### config.mk
export PLATFORM = ihp-sg13g2
export DESIGN_NAME = axi4l_timer_flat
export DESIGN_NICKNAME = d
export VERILOG_FILES = /design/src/rtl/axi4l_timer_if.sv /design/src/rtl/axi4l_timer.sv /design/src/flat_wrapper.sv
export SDC_FILE = /design/constraint.sdc
export NUM_CORES = 1
export LEC_CHECK = 0
export ABC_CLOCK_PERIOD_IN_PS = 3400
export BUFFER_PORTS_ARGS = -buffer_cell sg13g2_buf_4
export CAP_MARGIN = 0
export CORE_UTILIZATION = 59
export DETAILED_ROUTE_END_ITERATION = 10
export GPL_TIMING_DRIVEN = 0
export MAX_ROUTING_LAYER = Metal4
export PLACE_DENSITY_LB_ADDON = 0.08
export SYNTH_ARGS = -nofsm -noshare
export SYNTH_HDL_FRONTEND = slang
export SYNTH_SLANG_ARGS = --single-unit
### constraint.sdc
create_clock -name aclk -period 3.4 [get_ports aclk]
set_input_delay 0.17 -clock aclk [delete_from_list [all_inputs] [get_ports aclk]]
set_output_delay 0.17 -clock aclk [all_outputs]
set_load 0.02 [all_outputs]
### src/rtl/axi4l_timer_if.sv
// AXI4-Lite type package and bus interface shared by the timer and its master.
package axi4l_pkg;
    localparam int ADDR_W = 32;
    localparam int DATA_W = 32;
    localparam int STRB_W = DATA_W / 8;

    typedef logic [ADDR_W-1:0] addr_t;
    typedef logic [DATA_W-1:0] data_t;
    typedef logic [STRB_W-1:0] strb_t;
    typedef logic [1:0]        resp_t;

    localparam resp_t RESP_OKAY   = 2'b00;
    localparam resp_t RESP_SLVERR = 2'b10;
endpackage

interface axi4l_if;
    import axi4l_pkg::*;

    addr_t       awaddr;
    logic [2:0]  awprot;
    logic        awvalid;
    logic        awready;
    data_t       wdata;
    strb_t       wstrb;
    logic        wvalid;
    logic        wready;
    resp_t       bresp;
    logic        bvalid;
    logic        bready;
    addr_t       araddr;
    logic [2:0]  arprot;
    logic        arvalid;
    logic        arready;
    data_t       rdata;
    resp_t       rresp;
    logic        rvalid;
    logic        rready;

    modport slave (
        input  awaddr, awprot, awvalid, wdata, wstrb, wvalid, bready,
        input  araddr, arprot, arvalid, rready,
        output awready, wready, bresp, bvalid, arready, rdata, rresp, rvalid
    );

    modport master (
        output awaddr, awprot, awvalid, wdata, wstrb, wvalid, bready,
        output araddr, arprot, arvalid, rready,
        input  awready, wready, bresp, bvalid, arready, rdata, rresp, rvalid
    );
endinterface

### src/rtl/axi4l_timer.sv
// axi4l_timer: RISC-V machine timer (mtime/mtimecmp) with prescaler behind an AXI4-Lite slave.
module axi4l_timer
    import axi4l_pkg::*;
#(
    parameter logic [31:0] PRESCALE_RST = 32'd99,
    parameter int          ADDR_LSB     = 2
) (
    input  logic   aclk,
    input  logic   aresetn,
    axi4l_if.slave axis,
    output logic   timer_irq
);
    localparam logic [2:0] OFF_MTIME_LO = 3'd0;
    localparam logic [2:0] OFF_MTIME_HI = 3'd1;
    localparam logic [2:0] OFF_CMP_LO   = 3'd2;
    localparam logic [2:0] OFF_CMP_HI   = 3'd3;
    localparam logic [2:0] OFF_PRESCALE = 3'd4;

    logic [63:0] mtime;
    logic [63:0] mtimecmp;
    logic [31:0] prescale;
    logic [31:0] pcnt;
    logic        tick;
    logic        bvalid;
    logic        rvalid;
    resp_t       bresp;
    resp_t       rresp;
    data_t       rdata;
    logic        wr_en;
    logic        rd_en;
    logic [2:0]  wr_off;
    logic [2:0]  rd_off;
    data_t       rd_mux;
    logic        rd_hit;
    logic        wr_mlo, wr_mhi, wr_clo, wr_chi, wr_psc;
    logic        unused_ok;

    // Merge write data into a register under the byte strobes.
    function automatic data_t apply_strb(input data_t cur, input data_t wd, input strb_t strb);
        data_t res;
        res = cur;
        for (int i = 0; i < STRB_W; i++)
            if (strb[i]) res[8*i +: 8] = wd[8*i +: 8];
        return res;
    endfunction

    assign wr_off = axis.awaddr[ADDR_LSB+2:ADDR_LSB];
    assign rd_off = axis.araddr[ADDR_LSB+2:ADDR_LSB];

    // AW and W are only taken together, and never while a write response is pending.
    assign wr_en = axis.awvalid & axis.wvalid & ~bvalid;
    assign rd_en = axis.arvalid & ~rvalid;
    assign tick  = (pcnt == prescale);

    assign wr_mlo = wr_en & (wr_off == OFF_MTIME_LO);
    assign wr_mhi = wr_en & (wr_off == OFF_MTIME_HI);
    assign wr_clo = wr_en & (wr_off == OFF_CMP_LO);
    assign wr_chi = wr_en & (wr_off == OFF_CMP_HI);
    assign wr_psc = wr_en & (wr_off == OFF_PRESCALE);

    assign axis.awready = wr_en;
    assign axis.wready  = wr_en;
    assign axis.bvalid  = bvalid;
    assign axis.bresp   = bresp;
    assign axis.arready = ~rvalid;
    assign axis.rvalid  = rvalid;
    assign axis.rdata   = rdata;
    assign axis.rresp   = rresp;

    // Protection bits and upper address bits carry no meaning for this slave.
    assign unused_ok = ^{axis.awprot, axis.arprot, axis.awaddr, axis.araddr};

    // Prescaler: one tick every prescale+1 cycles; a PRESCALE write restarts the phase.
    always_ff @(posedge aclk) begin
        if (!aresetn) begin
            prescale <= PRESCALE_RST;
            pcnt     <= '0;
        end else if (wr_psc) begin
            prescale <= apply_strb(prescale, axis.wdata, axis.wstrb);
            pcnt     <= '0;
        end else if (tick) begin
            pcnt <= '0;
        end else begin
            pcnt <= pcnt + 32'd1;
        end
    end

    // mtime: a software write to either half wins over, and swallows, that cycle's tick.
    always_ff @(posedge aclk) begin
        if (!aresetn)     mtime         <= '0;
        else if (wr_mlo)  mtime[31:0]   <= apply_strb(mtime[31:0], axis.wdata, axis.wstrb);
        else if (wr_mhi)  mtime[63:32]  <= apply_strb(mtime[63:32], axis.wdata, axis.wstrb);
        else if (tick)    mtime         <= mtime + 64'd1;
    end

    // mtimecmp: resets to all-ones so the interrupt stays quiet until software arms it.
    always_ff @(posedge aclk) begin
        if (!aresetn)     mtimecmp        <= '1;
        else if (wr_clo)  mtimecmp[31:0]  <= apply_strb(mtimecmp[31:0], axis.wdata, axis.wstrb);
        else if (wr_chi)  mtimecmp[63:32] <= apply_strb(mtimecmp[63:32], axis.wdata, axis.wstrb);
    end

    // Level interrupt, registered from the current register contents.
    always_ff @(posedge aclk) begin
        if (!aresetn) timer_irq <= 1'b0;
        else          timer_irq <= (mtime >= mtimecmp);
    end

    // Write response: raised the cycle after acceptance, held until the master takes it.
    always_ff @(posedge aclk) begin
        if (!aresetn) begin
            bvalid <= 1'b0;
            bresp  <= RESP_OKAY;
        end else if (wr_en) begin
            bvalid <= 1'b1;
            bresp  <= (wr_off <= OFF_PRESCALE) ? RESP_OKAY : RESP_SLVERR;
        end else if (axis.bready) begin
            bvalid <= 1'b0;
        end
    end

    // Read mux sees pre-write values, so a same-cycle write is not reflected.
    always_comb begin
        rd_mux = '0;
        rd_hit = 1'b1;
        case (rd_off)
            OFF_MTIME_LO: rd_mux = mtime[31:0];
            OFF_MTIME_HI: rd_mux = mtime[63:32];
            OFF_CMP_LO:   rd_mux = mtimecmp[31:0];
            OFF_CMP_HI:   rd_mux = mtimecmp[63:32];
            OFF_PRESCALE: rd_mux = prescale;
            default:      rd_hit = 1'b0;
        endcase
    end

    // Read response: data captured at acceptance and held stable until rready.
    always_ff @(posedge aclk) begin
        if (!aresetn) begin
            rvalid <= 1'b0;
            rdata  <= '0;
            rresp  <= RESP_OKAY;
        end else if (rd_en) begin
            rvalid <= 1'b1;
            rdata  <= rd_mux;
            rresp  <= rd_hit ? RESP_OKAY : RESP_SLVERR;
        end else if (axis.rready) begin
            rvalid <= 1'b0;
        end
    end
endmodule

### src/flat_wrapper.sv
// flat-port wrapper written by rule: the top's interface ports become plain ports
module axi4l_timer_flat import axi4l_pkg::*;
#(
    parameter logic [31:0] PRESCALE_RST = 32'd99,
    parameter int          ADDR_LSB     = 2
)
  (aclk, aresetn, timer_irq, axis_awaddr, axis_awprot, axis_awvalid, axis_wdata, axis_wstrb, axis_wvalid, axis_bready, axis_araddr, axis_arprot, axis_arvalid, axis_rready, axis_awready, axis_wready, axis_bresp, axis_bvalid, axis_arready, axis_rdata, axis_rresp, axis_rvalid);
  axi4l_if axis_i ();
  input  logic aclk;
  input  logic aresetn;
  output logic timer_irq;
  input wire logic [$bits(axis_i.awaddr)-1:0] axis_awaddr;
  input wire logic [$bits(axis_i.awprot)-1:0] axis_awprot;
  input wire logic [$bits(axis_i.awvalid)-1:0] axis_awvalid;
  input wire logic [$bits(axis_i.wdata)-1:0] axis_wdata;
  input wire logic [$bits(axis_i.wstrb)-1:0] axis_wstrb;
  input wire logic [$bits(axis_i.wvalid)-1:0] axis_wvalid;
  input wire logic [$bits(axis_i.bready)-1:0] axis_bready;
  input wire logic [$bits(axis_i.araddr)-1:0] axis_araddr;
  input wire logic [$bits(axis_i.arprot)-1:0] axis_arprot;
  input wire logic [$bits(axis_i.arvalid)-1:0] axis_arvalid;
  input wire logic [$bits(axis_i.rready)-1:0] axis_rready;
  output wire logic [$bits(axis_i.awready)-1:0] axis_awready;
  output wire logic [$bits(axis_i.wready)-1:0] axis_wready;
  output wire logic [$bits(axis_i.bresp)-1:0] axis_bresp;
  output wire logic [$bits(axis_i.bvalid)-1:0] axis_bvalid;
  output wire logic [$bits(axis_i.arready)-1:0] axis_arready;
  output wire logic [$bits(axis_i.rdata)-1:0] axis_rdata;
  output wire logic [$bits(axis_i.rresp)-1:0] axis_rresp;
  output wire logic [$bits(axis_i.rvalid)-1:0] axis_rvalid;
  assign axis_i.awaddr = axis_awaddr;
  assign axis_i.awprot = axis_awprot;
  assign axis_i.awvalid = axis_awvalid;
  assign axis_i.wdata = axis_wdata;
  assign axis_i.wstrb = axis_wstrb;
  assign axis_i.wvalid = axis_wvalid;
  assign axis_i.bready = axis_bready;
  assign axis_i.araddr = axis_araddr;
  assign axis_i.arprot = axis_arprot;
  assign axis_i.arvalid = axis_arvalid;
  assign axis_i.rready = axis_rready;
  assign axis_awready = axis_i.awready;
  assign axis_wready = axis_i.wready;
  assign axis_bresp = axis_i.bresp;
  assign axis_bvalid = axis_i.bvalid;
  assign axis_arready = axis_i.arready;
  assign axis_rdata = axis_i.rdata;
  assign axis_rresp = axis_i.rresp;
  assign axis_rvalid = axis_i.rvalid;
  axi4l_timer #(.PRESCALE_RST(PRESCALE_RST), .ADDR_LSB(ADDR_LSB)) u_core (.aclk(aclk), .aresetn(aresetn), .axis(axis_i), .timer_irq(timer_irq));
endmodule
==> results of run 1 <==
-- registers in the layout, summed over array words and instances (netlist names), 32 cells and up --
signal	cells
u_core.mtimecmp	64
u_core.prescale	32
u_core.axis.rdata	32
u_core.mtime	64
u_core.pcnt	32
-- report_power, final --
part           internal (mW)  switching (mW)
Sequential              3.59          0.0178
Combinational          0.125           0.297
Clock                   1.58           0.862
-- cell families after synthesis --
| logic type | count (synthesis) | share of synthesized area |
|---|---|---|
| other | 2 | 0.000521 |
| AND/OR/NAND/NOR | 912 | 0.279 |
| XOR/XNOR | 89 | 0.0463 |
| buffers and inverters | 360 | 0.105 |
| multiplexers | 31 | 0.0202 |
| AO/OA/AOI/OAI | 403 | 0.146 |
| flip-flops | 229 | 0.402 |
-- cells in the final DEF, fill, tap and decap left out, drive strengths merged, types with 33 or more instances in the layout --
cell type / count
a21oi: 134
a22oi: 99
and2: 43
buf: 478
dfrbpq: 229
inv: 65
nand2: 258
nand2b: 99
nand3: 92
nand4: 46
nor2: 199
nor2b: 33
nor3: 78
o21ai: 121
tiehi: 229
xnor2: 53
xor2: 36
-- worst paths after layout --
path,startpoint,end,cells after the start
min reg2reg,u_core.axis.rdata[0],u_core.axis.rdata[0],2
max reg2reg,u_core.pcnt[22],u_core.mtime[31],10
min,axis_wdata[29],u_core.prescale[29],3
max,u_core.pcnt[22],u_core.mtime[31],10
-- cell type report --
cell class                 count  area, sq um
multi-input combinational   1435        13700
fill                        2382        14100
tie                          231         1680
timing repair buffer         142         1370
inverter                      65          359
clock buffer                  42         1690
buffer                       295         2580
sequential                   229        11200
-- layer usage --
metal   global-route usage  vias to the layer above
Metal1                   -                     7549
Metal2               0.382                     7402
Metal3               0.263                     1129
Metal5                   -                        -
Metal4              0.0142                        0
-- Yosys cell counts, types with 5 or more instances --
| cell | n | area share |
|---|---|---|
| nor4_1 | 18 | 0.0070 |
| nor2_1 | 198 | 0.052 |
| a21o_1 | 22 | 0.010 |
| mux2_1 | 31 | 0.020 |
| buf_2 | 49 | 0.016 |
| buf_4 | 13 | 0.0068 |
| nand3_1 | 92 | 0.030 |
| nor3_1 | 73 | 0.024 |
| a22oi_1 | 99 | 0.039 |
| inv_1 | 62 | 0.012 |
| o21ai_1 | 121 | 0.039 |
| xnor2_1 | 53 | 0.028 |
| nand2b_1 | 99 | 0.032 |
| and3_1 | 14 | 0.0064 |
| buf_1 | 222 | 0.058 |
| nand2_1 | 258 | 0.067 |
| nor2b_1 | 33 | 0.011 |
| nand3b_1 | 10 | 0.0046 |
| buf_8 | 6 | 0.0051 |
| xor2_1 | 36 | 0.019 |
| nor3_2 | 5 | 0.0029 |
| a221oi_1 | 27 | 0.014 |
| and2_1 | 43 | 0.014 |
| dfrbpq_1 | 229 | 0.40 |
| and4_1 | 10 | 0.0052 |
| nand4_1 | 46 | 0.018 |
| a21oi_1 | 133 | 0.043 |
-- critical path, stage by stage, from the launching register on --
cell,delay (ns)
dfrbpq_1,0.17
buf_2,0.09
xnor2_1,0.14
nand4_1,0.22
nor4_1,0.57
a21oi_1,0.43
nor3_2,0.26
buf_2,0.15
buf_1,0.20
nand2b_1,0.10
a221oi_1,0.19
-- stage by stage --
step | instance area, sq um | hold WS (ns)
5_1_grt | 32600 | 0.0674
3_5_place_dp | 30900 | 0.288
4_1_cts | 32600 | 0.0691
6_report | 32600 | 0.0894
2_1_floorplan | 29500 | 0.276
3_3_place_gp | 30200 | 0.286
==> qor.yml, run 1 <==
stdcell_count: 2439
max_freq_ghz: 0.376
min_path_type: "input pin to register"
dr.pass1.iters: 5
synth_cells: 2026
antenna_cells: 0
grt_pass1_vias: 15000
antenna_left: 0
clk_pin_slew_worst_paths_ns: 0.03
insertion_delay_ns: 0.30
place_inst: 2397
io_pins: 155
synth_cell_types: 38
seq_area_frac_synth: 0.402
path_max_fanout: 8
fp.dieH_um: 252
yosysWarnings: 1
timing.final.ws_setup_ns: 0.741
ctsResizeCount: 0
metal4RoutedLength_um: 8300
period_minus_slack_ns: 2.66
wl_metal3_um: 37000
top_layer_used: "Metal4"
overflow: 0
postSynthAreaPerCell_sq_um: 13.8
grt_max_degree: 9
power_density_nw_per_um2: 198
drive_above_1_share: 0.0705
initial_core_util: 0.596
cp.arrival_ns: 2.81
cts_setup_buffers: 0
port_buffers: 47
die-area_sq_um: 63700
die_w_um: 252
cp_data_required_time_ns: 3.55
rows: 57
place_hpwl_um: 65000
vias_per_cell: 6.59
total_power_mw: 6.47
cap_viol_max_count: 0
ys.flop_type: "dfrbpq_1"
grt_use_total: 0.223
well_tap_count: 0
worst_pin_slew_ns: 1.35
finalHoldViolCount: 0
relSlewSlack: 0.461
synth_area_sq_um: 27900
routed_wl_um: 80300
vias: 16100
antenna_found_initial: 0
grt_pass1_wl_um: 116000
root_buffer: "buf_8"
worstSetupEndpointType: "register"
ff2ff_setup_slack_ns: 0.74
crit_path_start_kind: "register"
place_congestion: 0.742
fin_crit_sh: 0.782
final.setup.tns_ns: 0
outcome: "finished, final reports clean"
wl_per_cell_um: 32.9
wl_metal2_um: 35100
final_core_utilization: 0.697
cts_inserted_buffers: 38
cts.htree.levels: 3
grt_setup_unrepaired: "no"
cts.sinks: 229
critical_path_class: "register to register"
areaGrowthSynthToFinish_pct: 16.9
nets: 2550
drv_fanout: 0
cts_tree: "built"
finClkSkew_ns: 0.0127
yosys_register_bits: 229
final-max-slew-violation-count: 0
post-route-drc-count: 0
core_area_sq_um: 46700
drt_iter0_markers: 1640
peakVddDrop_uv: 4900
cts_hold_buf: 0
clockBufferDepth: 3
pre_cts_ws_ns: 0.881
setup-violations-final: 0
leakagePower_nw: 1050
Power figures use the tool's default switching activity.
==> run 2: changes to the inputs <==
--- a/config.mk
+++ b/config.mk
@@ -5,10 +5,10 @@
 export SDC_FILE = /design/constraint.sdc
 export NUM_CORES = 1
 export LEC_CHECK = 0
-export ABC_CLOCK_PERIOD_IN_PS = 3400
+export ABC_CLOCK_PERIOD_IN_PS = 2200
 export BUFFER_PORTS_ARGS = -buffer_cell sg13g2_buf_4
 export CAP_MARGIN = 0
-export CORE_UTILIZATION = 59
+export CORE_UTILIZATION = 55
 export DETAILED_ROUTE_END_ITERATION = 10
 export GPL_TIMING_DRIVEN = 0
 export MAX_ROUTING_LAYER = Metal4
==> constraint.sdc (replaced) <==
create_clock -name aclk -period 2.2 [get_ports aclk]
set_input_delay 0.11 -clock aclk [delete_from_list [all_inputs] [get_ports aclk]]
set_output_delay 0.11 -clock aclk [all_outputs]
set_load 0.02 [all_outputs]
==> run 2 against run 1 <==
Highest routed layer unchanged. Setup slack got worse by 0.67 ns. Utilization shrank 4.3 points. Clock-buffer cell count unchanged. Sequential share of layout area down 0.18 points. Worst hold slack lost 0.063 ns. Sequential power increased by 55%. Cell area up 0.53%.
==> qor.yml, run 2 (synthesized netlist as in run 1, its figures left out) <==
outcome: "finished, final reports clean"
dr.pass1.iters: 5  # unchanged
wl_per_cell_um: 33.0  # about the same
routed_wl_um: 80700  # +0.45%
grt_util_metal3: 0.255  # -0.00850
well_tap_count: 0  # unchanged
vias: 15800  # -1.6%
antenna_left: 0  # unchanged
final-max-slew-violation-count: 0  # unchanged
antenna_cells: 0  # unchanged
relSlewSlack: 0.733  # +0.272
clk_pin_slew_worst_paths_ns: 0.03  # about the same
final_area_sq_um: 32800  # +0.53%
post-route-drc-count: 0  # unchanged
cts_inserted_buffers: 38  # unchanged
fp.dieH_um: 260  # +3.1%
finalHoldViolCount: 0  # unchanged
swShare: 0.181  # -0.000425
layout_common_cells: "307 x buf_1, 258 x nand2_1, 229 x dfrbpq_1, 229 x tiehi, 198 x nor2_1"
io_pins: 155  # unchanged
initial_core_util: 0.557  # -0.0399
max_freq_ghz: 0.469  # +25%
stdcell_count: 2448  # +0.37%
peakVddDrop_uv: 6710  # +37%
die-area_sq_um: 67700  # +6.3%
place_inst: 2397  # unchanged
p_sw_mw: 1.81  # +54%
cp_data_required_time_ns: 2.37  # -1.18 ns
vias_per_cell: 6.46  # -2.0%
cts.htree.levels: 3  # unchanged
port_buffers: 47  # unchanged
core_area_sq_um: 50100  # +7.2%
cap_viol_max_count: 0  # unchanged
reg.largest.list: "u_core.mtime x64, u_core.mtimecmp x64"
areaGrowthSynthToFinish_pct: 17.6
grt_max_degree: 9  # unchanged
gr-usage-metal4: 0.0120  # -0.00219
rows: 59  # +3.5%
place_hpwl_um: 65700  # +1.2%
clockBufferDepth: 3  # unchanged
intPower_mw: 8.18  # +55%
root_buffer: "buf_8"
critical_path_class: "register to register"
grt.busiest_layer: "Metal2"
drv_fanout: 0  # unchanged
cts_tree: "built"
leakagePower_nw: 1240  # +18%
grt_pass1_wl_um: 117000  # +0.76%
place_congestion: 0.701  # -5.6%
worst_pin_slew_ns: 0.670  # -0.683 ns
nets: 2559  # +0.35%
grt_setup_unrepaired: "no"
critPathBufInv: 6  # +3
use_metal2: 0.360  # -0.0216
period_minus_slack_ns: 2.13  # -0.526 ns
place_area_sq_um: 30900  # unchanged
timing.hold.ws_ns: 0.0268  # -0.0627 ns
drt_iter0_markers: 1467  # -11%
pwr-share-seq: 0.557  # about the same
min_path_type: "input pin to register"
pwr-share-comb: 0.065  # about the same
insertion_delay_ns: 0.30  # about the same
crit_path_start_kind: "register"
antenna_found_initial: 0  # unchanged
grt_use_total: 0.213  # -0.0106
fin_crit_sh: 0.969  # +0.187
cpPeakStageDelay_ns: 0.27  # -0.30 ns
setup-violations-final: 0  # unchanged
overflow: 0  # unchanged
worstSetupEndpointType: "register"
cts.sinks: 229  # unchanged
drive_above_1_share: 0.0801  # +0.00954
path_max_fanout: 8  # unchanged
die_w_um: 260  # +3.1%
clkPwrFrac: 0.378  # about the same
critPathSlowestCell: "nor4_2"
cp.arrival_ns: 2.30  # -0.51 ns
cp_cell_sequence: "buf_16, buf_1, nand4_1, buf_2, nor3_2, buf_2, nand4_1, buf_4, nor4_2, and3_1, buf_8, nand4_1, a21oi_2, nor3_2"
final_common_cell: "buf_1"
finClkSkew_ns: 0.0120  # -0.000783 ns
power_density_nw_per_um2: 305  # +54%
crit_path_frequent_cell: "nand4_1"
crit_family: "simple AND/OR/NAND/NOR gates"
grt_pass1_vias: 15000  # -0.10%
## run 2: cell count changes in the layout (fill, tap and decap cells not counted)
| cell | before | now |
|---|---|---|
| nor4_2 | 1 | 5 |
| buf_1 | 317 | 307 |
| a21oi_2 | 1 | 3 |
| buf_2 | 49 | 65 |
| a21oi_1 | 133 | 131 |
| dlygate4sd3_1 | 0 | 1 |
| nor4_1 | 18 | 14 |
| buf_4 | 60 | 62 |
## run 2: cell type report
class                           instances  area [sq um]
Fill cell                            2691         17300
Clock buffer                           42          1690
Sequential cell                       229         11200
Inverter                               65           359
Tie cell                              231          1680
Buffer                                295          2590
Multi-Input combinational cell       1435         13800
Timing Repair Buffer                  151          1480
## run 2: worst reg2reg max path, stage delays in order, from the launching register on
cell	delay, ns
dfrbpq_1	0.21
buf_16	0.09
buf_1	0.14
nand4_1	0.13
buf_2	0.11
nor3_2	0.07
buf_2	0.14
nand4_1	0.14
buf_4	0.13
nor4_2	0.27
and3_1	0.21
buf_8	0.08
nand4_1	0.13
a21oi_2	0.10
nor3_2	0.05
## run 2: layer usage
metal | wire length (um) | part of all wire
Metal4 | 7570 | 0.094
Metal3 | 37500 | 0.47
Metal5 | 0 | 0
Metal2 | 35600 | 0.44
## run 2: stage by stage
stage / total power [mW] / worst slack [ns] / util / setup TNS [ns]
2_1_floorplan: 5.94 / 0.423 / - / 0
3_3_place_gp: 6.18 / -0.167 / 0.603 / -7.44
3_5_place_dp: 6.24 / -0.253 / 0.617 / -12.94
4_1_cts: 9.98 / 0.00302 / 0.652 / 0
5_1_grt: 10.2 / 0.000186 / 0.654 / 0
6_report: 9.99 / 0.0675 / 0.654 / 0
## run 2: repair_timing
| action | in CTS | in global routing |
|---|---|---|
| pin swaps | 1 | 6 |
| endpoints found under the hold margin | 0 | 1 |
| setup buffers | 1 | 7 |
| hold buffers | 0 | 1 |
| setup endpoints to repair | 92 | 56 |
| resized for setup | 4 | 16 |
## run 2: path summary, 6_finish.rpt
check	start	endpoint	slack, ns	depth (start not counted)
worst min register to register	u_core.axis.rdata[18]	u_core.axis.rdata[18]	0.29	2
worst max-delay path	u_core.mtime[9]	u_core.mtime[63]	0.07	14
worst max register to register	u_core.mtime[9]	u_core.mtime[63]	0.07	14
worst min-delay path	axis_bready	u_core.axis.bvalid	0.03	3
## run 2: power groups by stage
stage / logic, mW / registers, mW / clock network (mW)
floorplan: 0.319 / 5.63 / 0
global placement: 0.569 / 5.61 / 0
detailed placement: 0.627 / 5.62 / 0
CTS: 0.631 / 5.57 / 3.77
global route: 0.701 / 5.57 / 3.94
finish: 0.649 / 5.57 / 3.77
==> run 3: changes to the inputs <==
--- a/config.mk
+++ b/config.mk
@@ -13,6 +13,7 @@
 export GPL_TIMING_DRIVEN = 0
 export MAX_ROUTING_LAYER = Metal4
 export PLACE_DENSITY_LB_ADDON = 0.08
+export RECOVER_POWER = 100
 export SYNTH_ARGS = -nofsm -noshare
 export SYNTH_HDL_FRONTEND = slang
 export SYNTH_SLANG_ARGS = --single-unit
==> run 3 against run 2 <==
Global-route usage is the same. Routed wire length hardly changed. Maximum frequency down 0.20%. Utilization is 0.60 points lower. Critical path type unchanged. Largest cell class unchanged.
==> qor.yml, run 3 (synthesized netlist as in run 1, its figures left out) <==
max_freq_ghz: 0.468  # -0.20%
path_max_fanout: 8  # unchanged
port_buffers: 47  # unchanged
period_minus_slack_ns: 2.14  # +0.00421 ns
drv_fanout: 0  # unchanged
clk_pin_slew_worst_paths_ns: 0.03  # about the same
critPathBufInv: 6  # unchanged
final-max-slew-violation-count: 0  # unchanged
io_pins: 155  # unchanged
setup-violations-final: 0  # unchanged
cts_inserted_buffers: 38  # unchanged
min_path_type: "input pin to register"
outcome: "finished, final reports clean"
nets: 2559  # unchanged
relSlewSlack: 0.738  # +0.00501
crit_path_start_kind: "register"
rows: 59  # unchanged
place_hpwl_um: 65700  # unchanged
die_w_um: 260  # unchanged
cap_viol_max_count: 0  # unchanged
stdcell_count: 2448  # unchanged
critPathSlowestCell: "nor4_2"
grt_use_total: 0.213  # unchanged
top_layer_used: "Metal4"
antenna_found_initial: 0  # unchanged
insertion_delay_ns: 0.31  # about the same
routed_wl_um: 80700  # about the same
critical_path_class: "register to register"
vias_per_cell: 6.46  # about the same
clockBufferDepth: 3  # unchanged
initial_core_util: 0.557  # unchanged
reg.largest.list: "u_core.mtime x64, u_core.mtimecmp x64"
place_congestion: 0.701  # unchanged
cts.sinks: 229  # unchanged
fp.dieH_um: 260  # unchanged
fin_crit_sh: 0.971  # +0.00191
cp_cell_sequence: "buf_16, buf_1, nand4_1, buf_2, nor3_2, buf_2, nand4_1, buf_4, nor4_2, and3_1, buf_8, nand4_1, a21oi_2, nor3_2"
wl_metal3_um: 37600  # +0.24%
place_inst: 2397  # unchanged
power_density_nw_per_um2: 307  # +0.71%
cts_tree: "built"
antenna_cells: 0  # unchanged
wl_metal2_um: 35500  # -0.24%
well_tap_count: 0  # unchanged
die-area_sq_um: 67700  # unchanged
overflow: 0  # unchanged
drt_iter0_markers: 1395  # -4.9%
dr.pass1.iters: 5  # unchanged
drive_above_1_share: 0.0629  # -0.0172
crit_path_frequent_cell: "nand4_1"
metal4RoutedLength_um: 7560  # -0.16%
vias: 15800  # -0.044%
worstSetupEndpointType: "register"
peakVddDrop_uv: 6730  # +0.24%
cpPeakStageDelay_ns: 0.27  # about the same
core_area_sq_um: 50100  # unchanged
antenna_left: 0  # unchanged
finClkSkew_ns: 0.0138  # +0.00187 ns
grt_pass1_vias: 15000  # unchanged
grt_pass1_wl_um: 117000  # unchanged
layout_common_cells: "348 x buf_1, 258 x nand2_1, 229 x dfrbpq_1, 229 x tiehi, 198 x nor2_1"
cp.arrival_ns: 2.31  # about the same
root_buffer: "buf_8"
final_common_cell: "buf_1"
worst_pin_slew_ns: 0.657  # -0.0126 ns
cp_data_required_time_ns: 2.37  # about the same
wl_per_cell_um: 33.0  # about the same
areaGrowthSynthToFinish_pct: 16.5
finalHoldViolCount: 0  # unchanged
post-route-drc-count: 0  # unchanged
total_power_mw: 9.97  # -0.21%
crit_family: "simple AND/OR/NAND/NOR gates"
cts.htree.levels: 3  # unchanged
grt_max_degree: 9  # unchanged
leakagePower_nw: 1240  # +0.56%
-- run 3: cell types whose count changed in the layout (fill, tap and decap cells not counted) --
cell / previous run / this run
buf_1: 307 / 348
inv_2: 3 / 2
inv_1: 62 / 63
buf_4: 62 / 21
-- run 3: worst register-to-register path: stages (launching register included) --
cell	delay (ns)
dfrbpq_1	0.21
buf_16	0.09
buf_1	0.15
nand4_1	0.13
buf_2	0.12
nor3_2	0.07
buf_2	0.14
nand4_1	0.14
buf_4	0.13
nor4_2	0.27
and3_1	0.21
buf_8	0.08
nand4_1	0.13
a21oi_2	0.10
nor3_2	0.05
-- run 3: metrics by stage --
stage                     setup WS, ns  utilization  instance area (sq um)  setup TNS [ns]  hold slack (ns)
after floorplan                  0.423            -                  29500               0            0.216
after global placement          -0.167        0.603                  30200           -7.44            0.286
after detailed placement        -0.253        0.617                  30900          -12.94            0.288
after CTS                      0.00302        0.652                  32700               0          0.00133
after global routing          -0.00936        0.648                  32500        -0.00985          0.00721
final                           0.0632        0.648                  32500               0           0.0250
-- run 3: routing by layer --
| metal | vias to the layer above | track usage |
|---|---|---|
| Metal2 | 7295 | 0.360 |
| Metal1 | 7557 | - |
| Metal5 | - | - |
| Metal3 | 961 | 0.255 |
| Metal4 | 0 | 0.0120 |
-- run 3: path summary, 6_finish.rpt --
check	end	start	depth (start not counted)	slack, ns
setup reg to reg	u_core.mtime[63]	u_core.mtime[9]	14	0.06
setup / recovery	u_core.mtime[63]	u_core.mtime[9]	14	0.06
hold reg to reg	u_core.axis.rdata[18]	u_core.axis.rdata[18]	2	0.29
hold / removal	u_core.axis.bvalid	axis_bready	3	0.02
-- run 3: area by class of cell --
cell class / count / area [sq um]
buffer: 295 / 2580
clock buffer: 42 / 1690
fill: 2726 / 17600
inverter: 65 / 357
multi-input combinational: 1435 / 13800
sequential: 229 / 11200
tie: 231 / 1680
timing repair buffer: 151 / 1190
-- run 3: repair_timing --
action                                 CTS  global route
hold buffers                             0             1
setup buffers                            1             7
pin swaps                                1             6
setup endpoints to repair               92            56
gates resized for setup                  4            16
endpoints found under the hold margin    0             1
-- run 3: power by group --
group	internal, mW	switching, mW	total (mW)
combinational	0.168	0.454	0.623
clock	2.44	1.34	3.78
sequential	5.54	0.0262	5.57
total	8.15	1.82	9.97
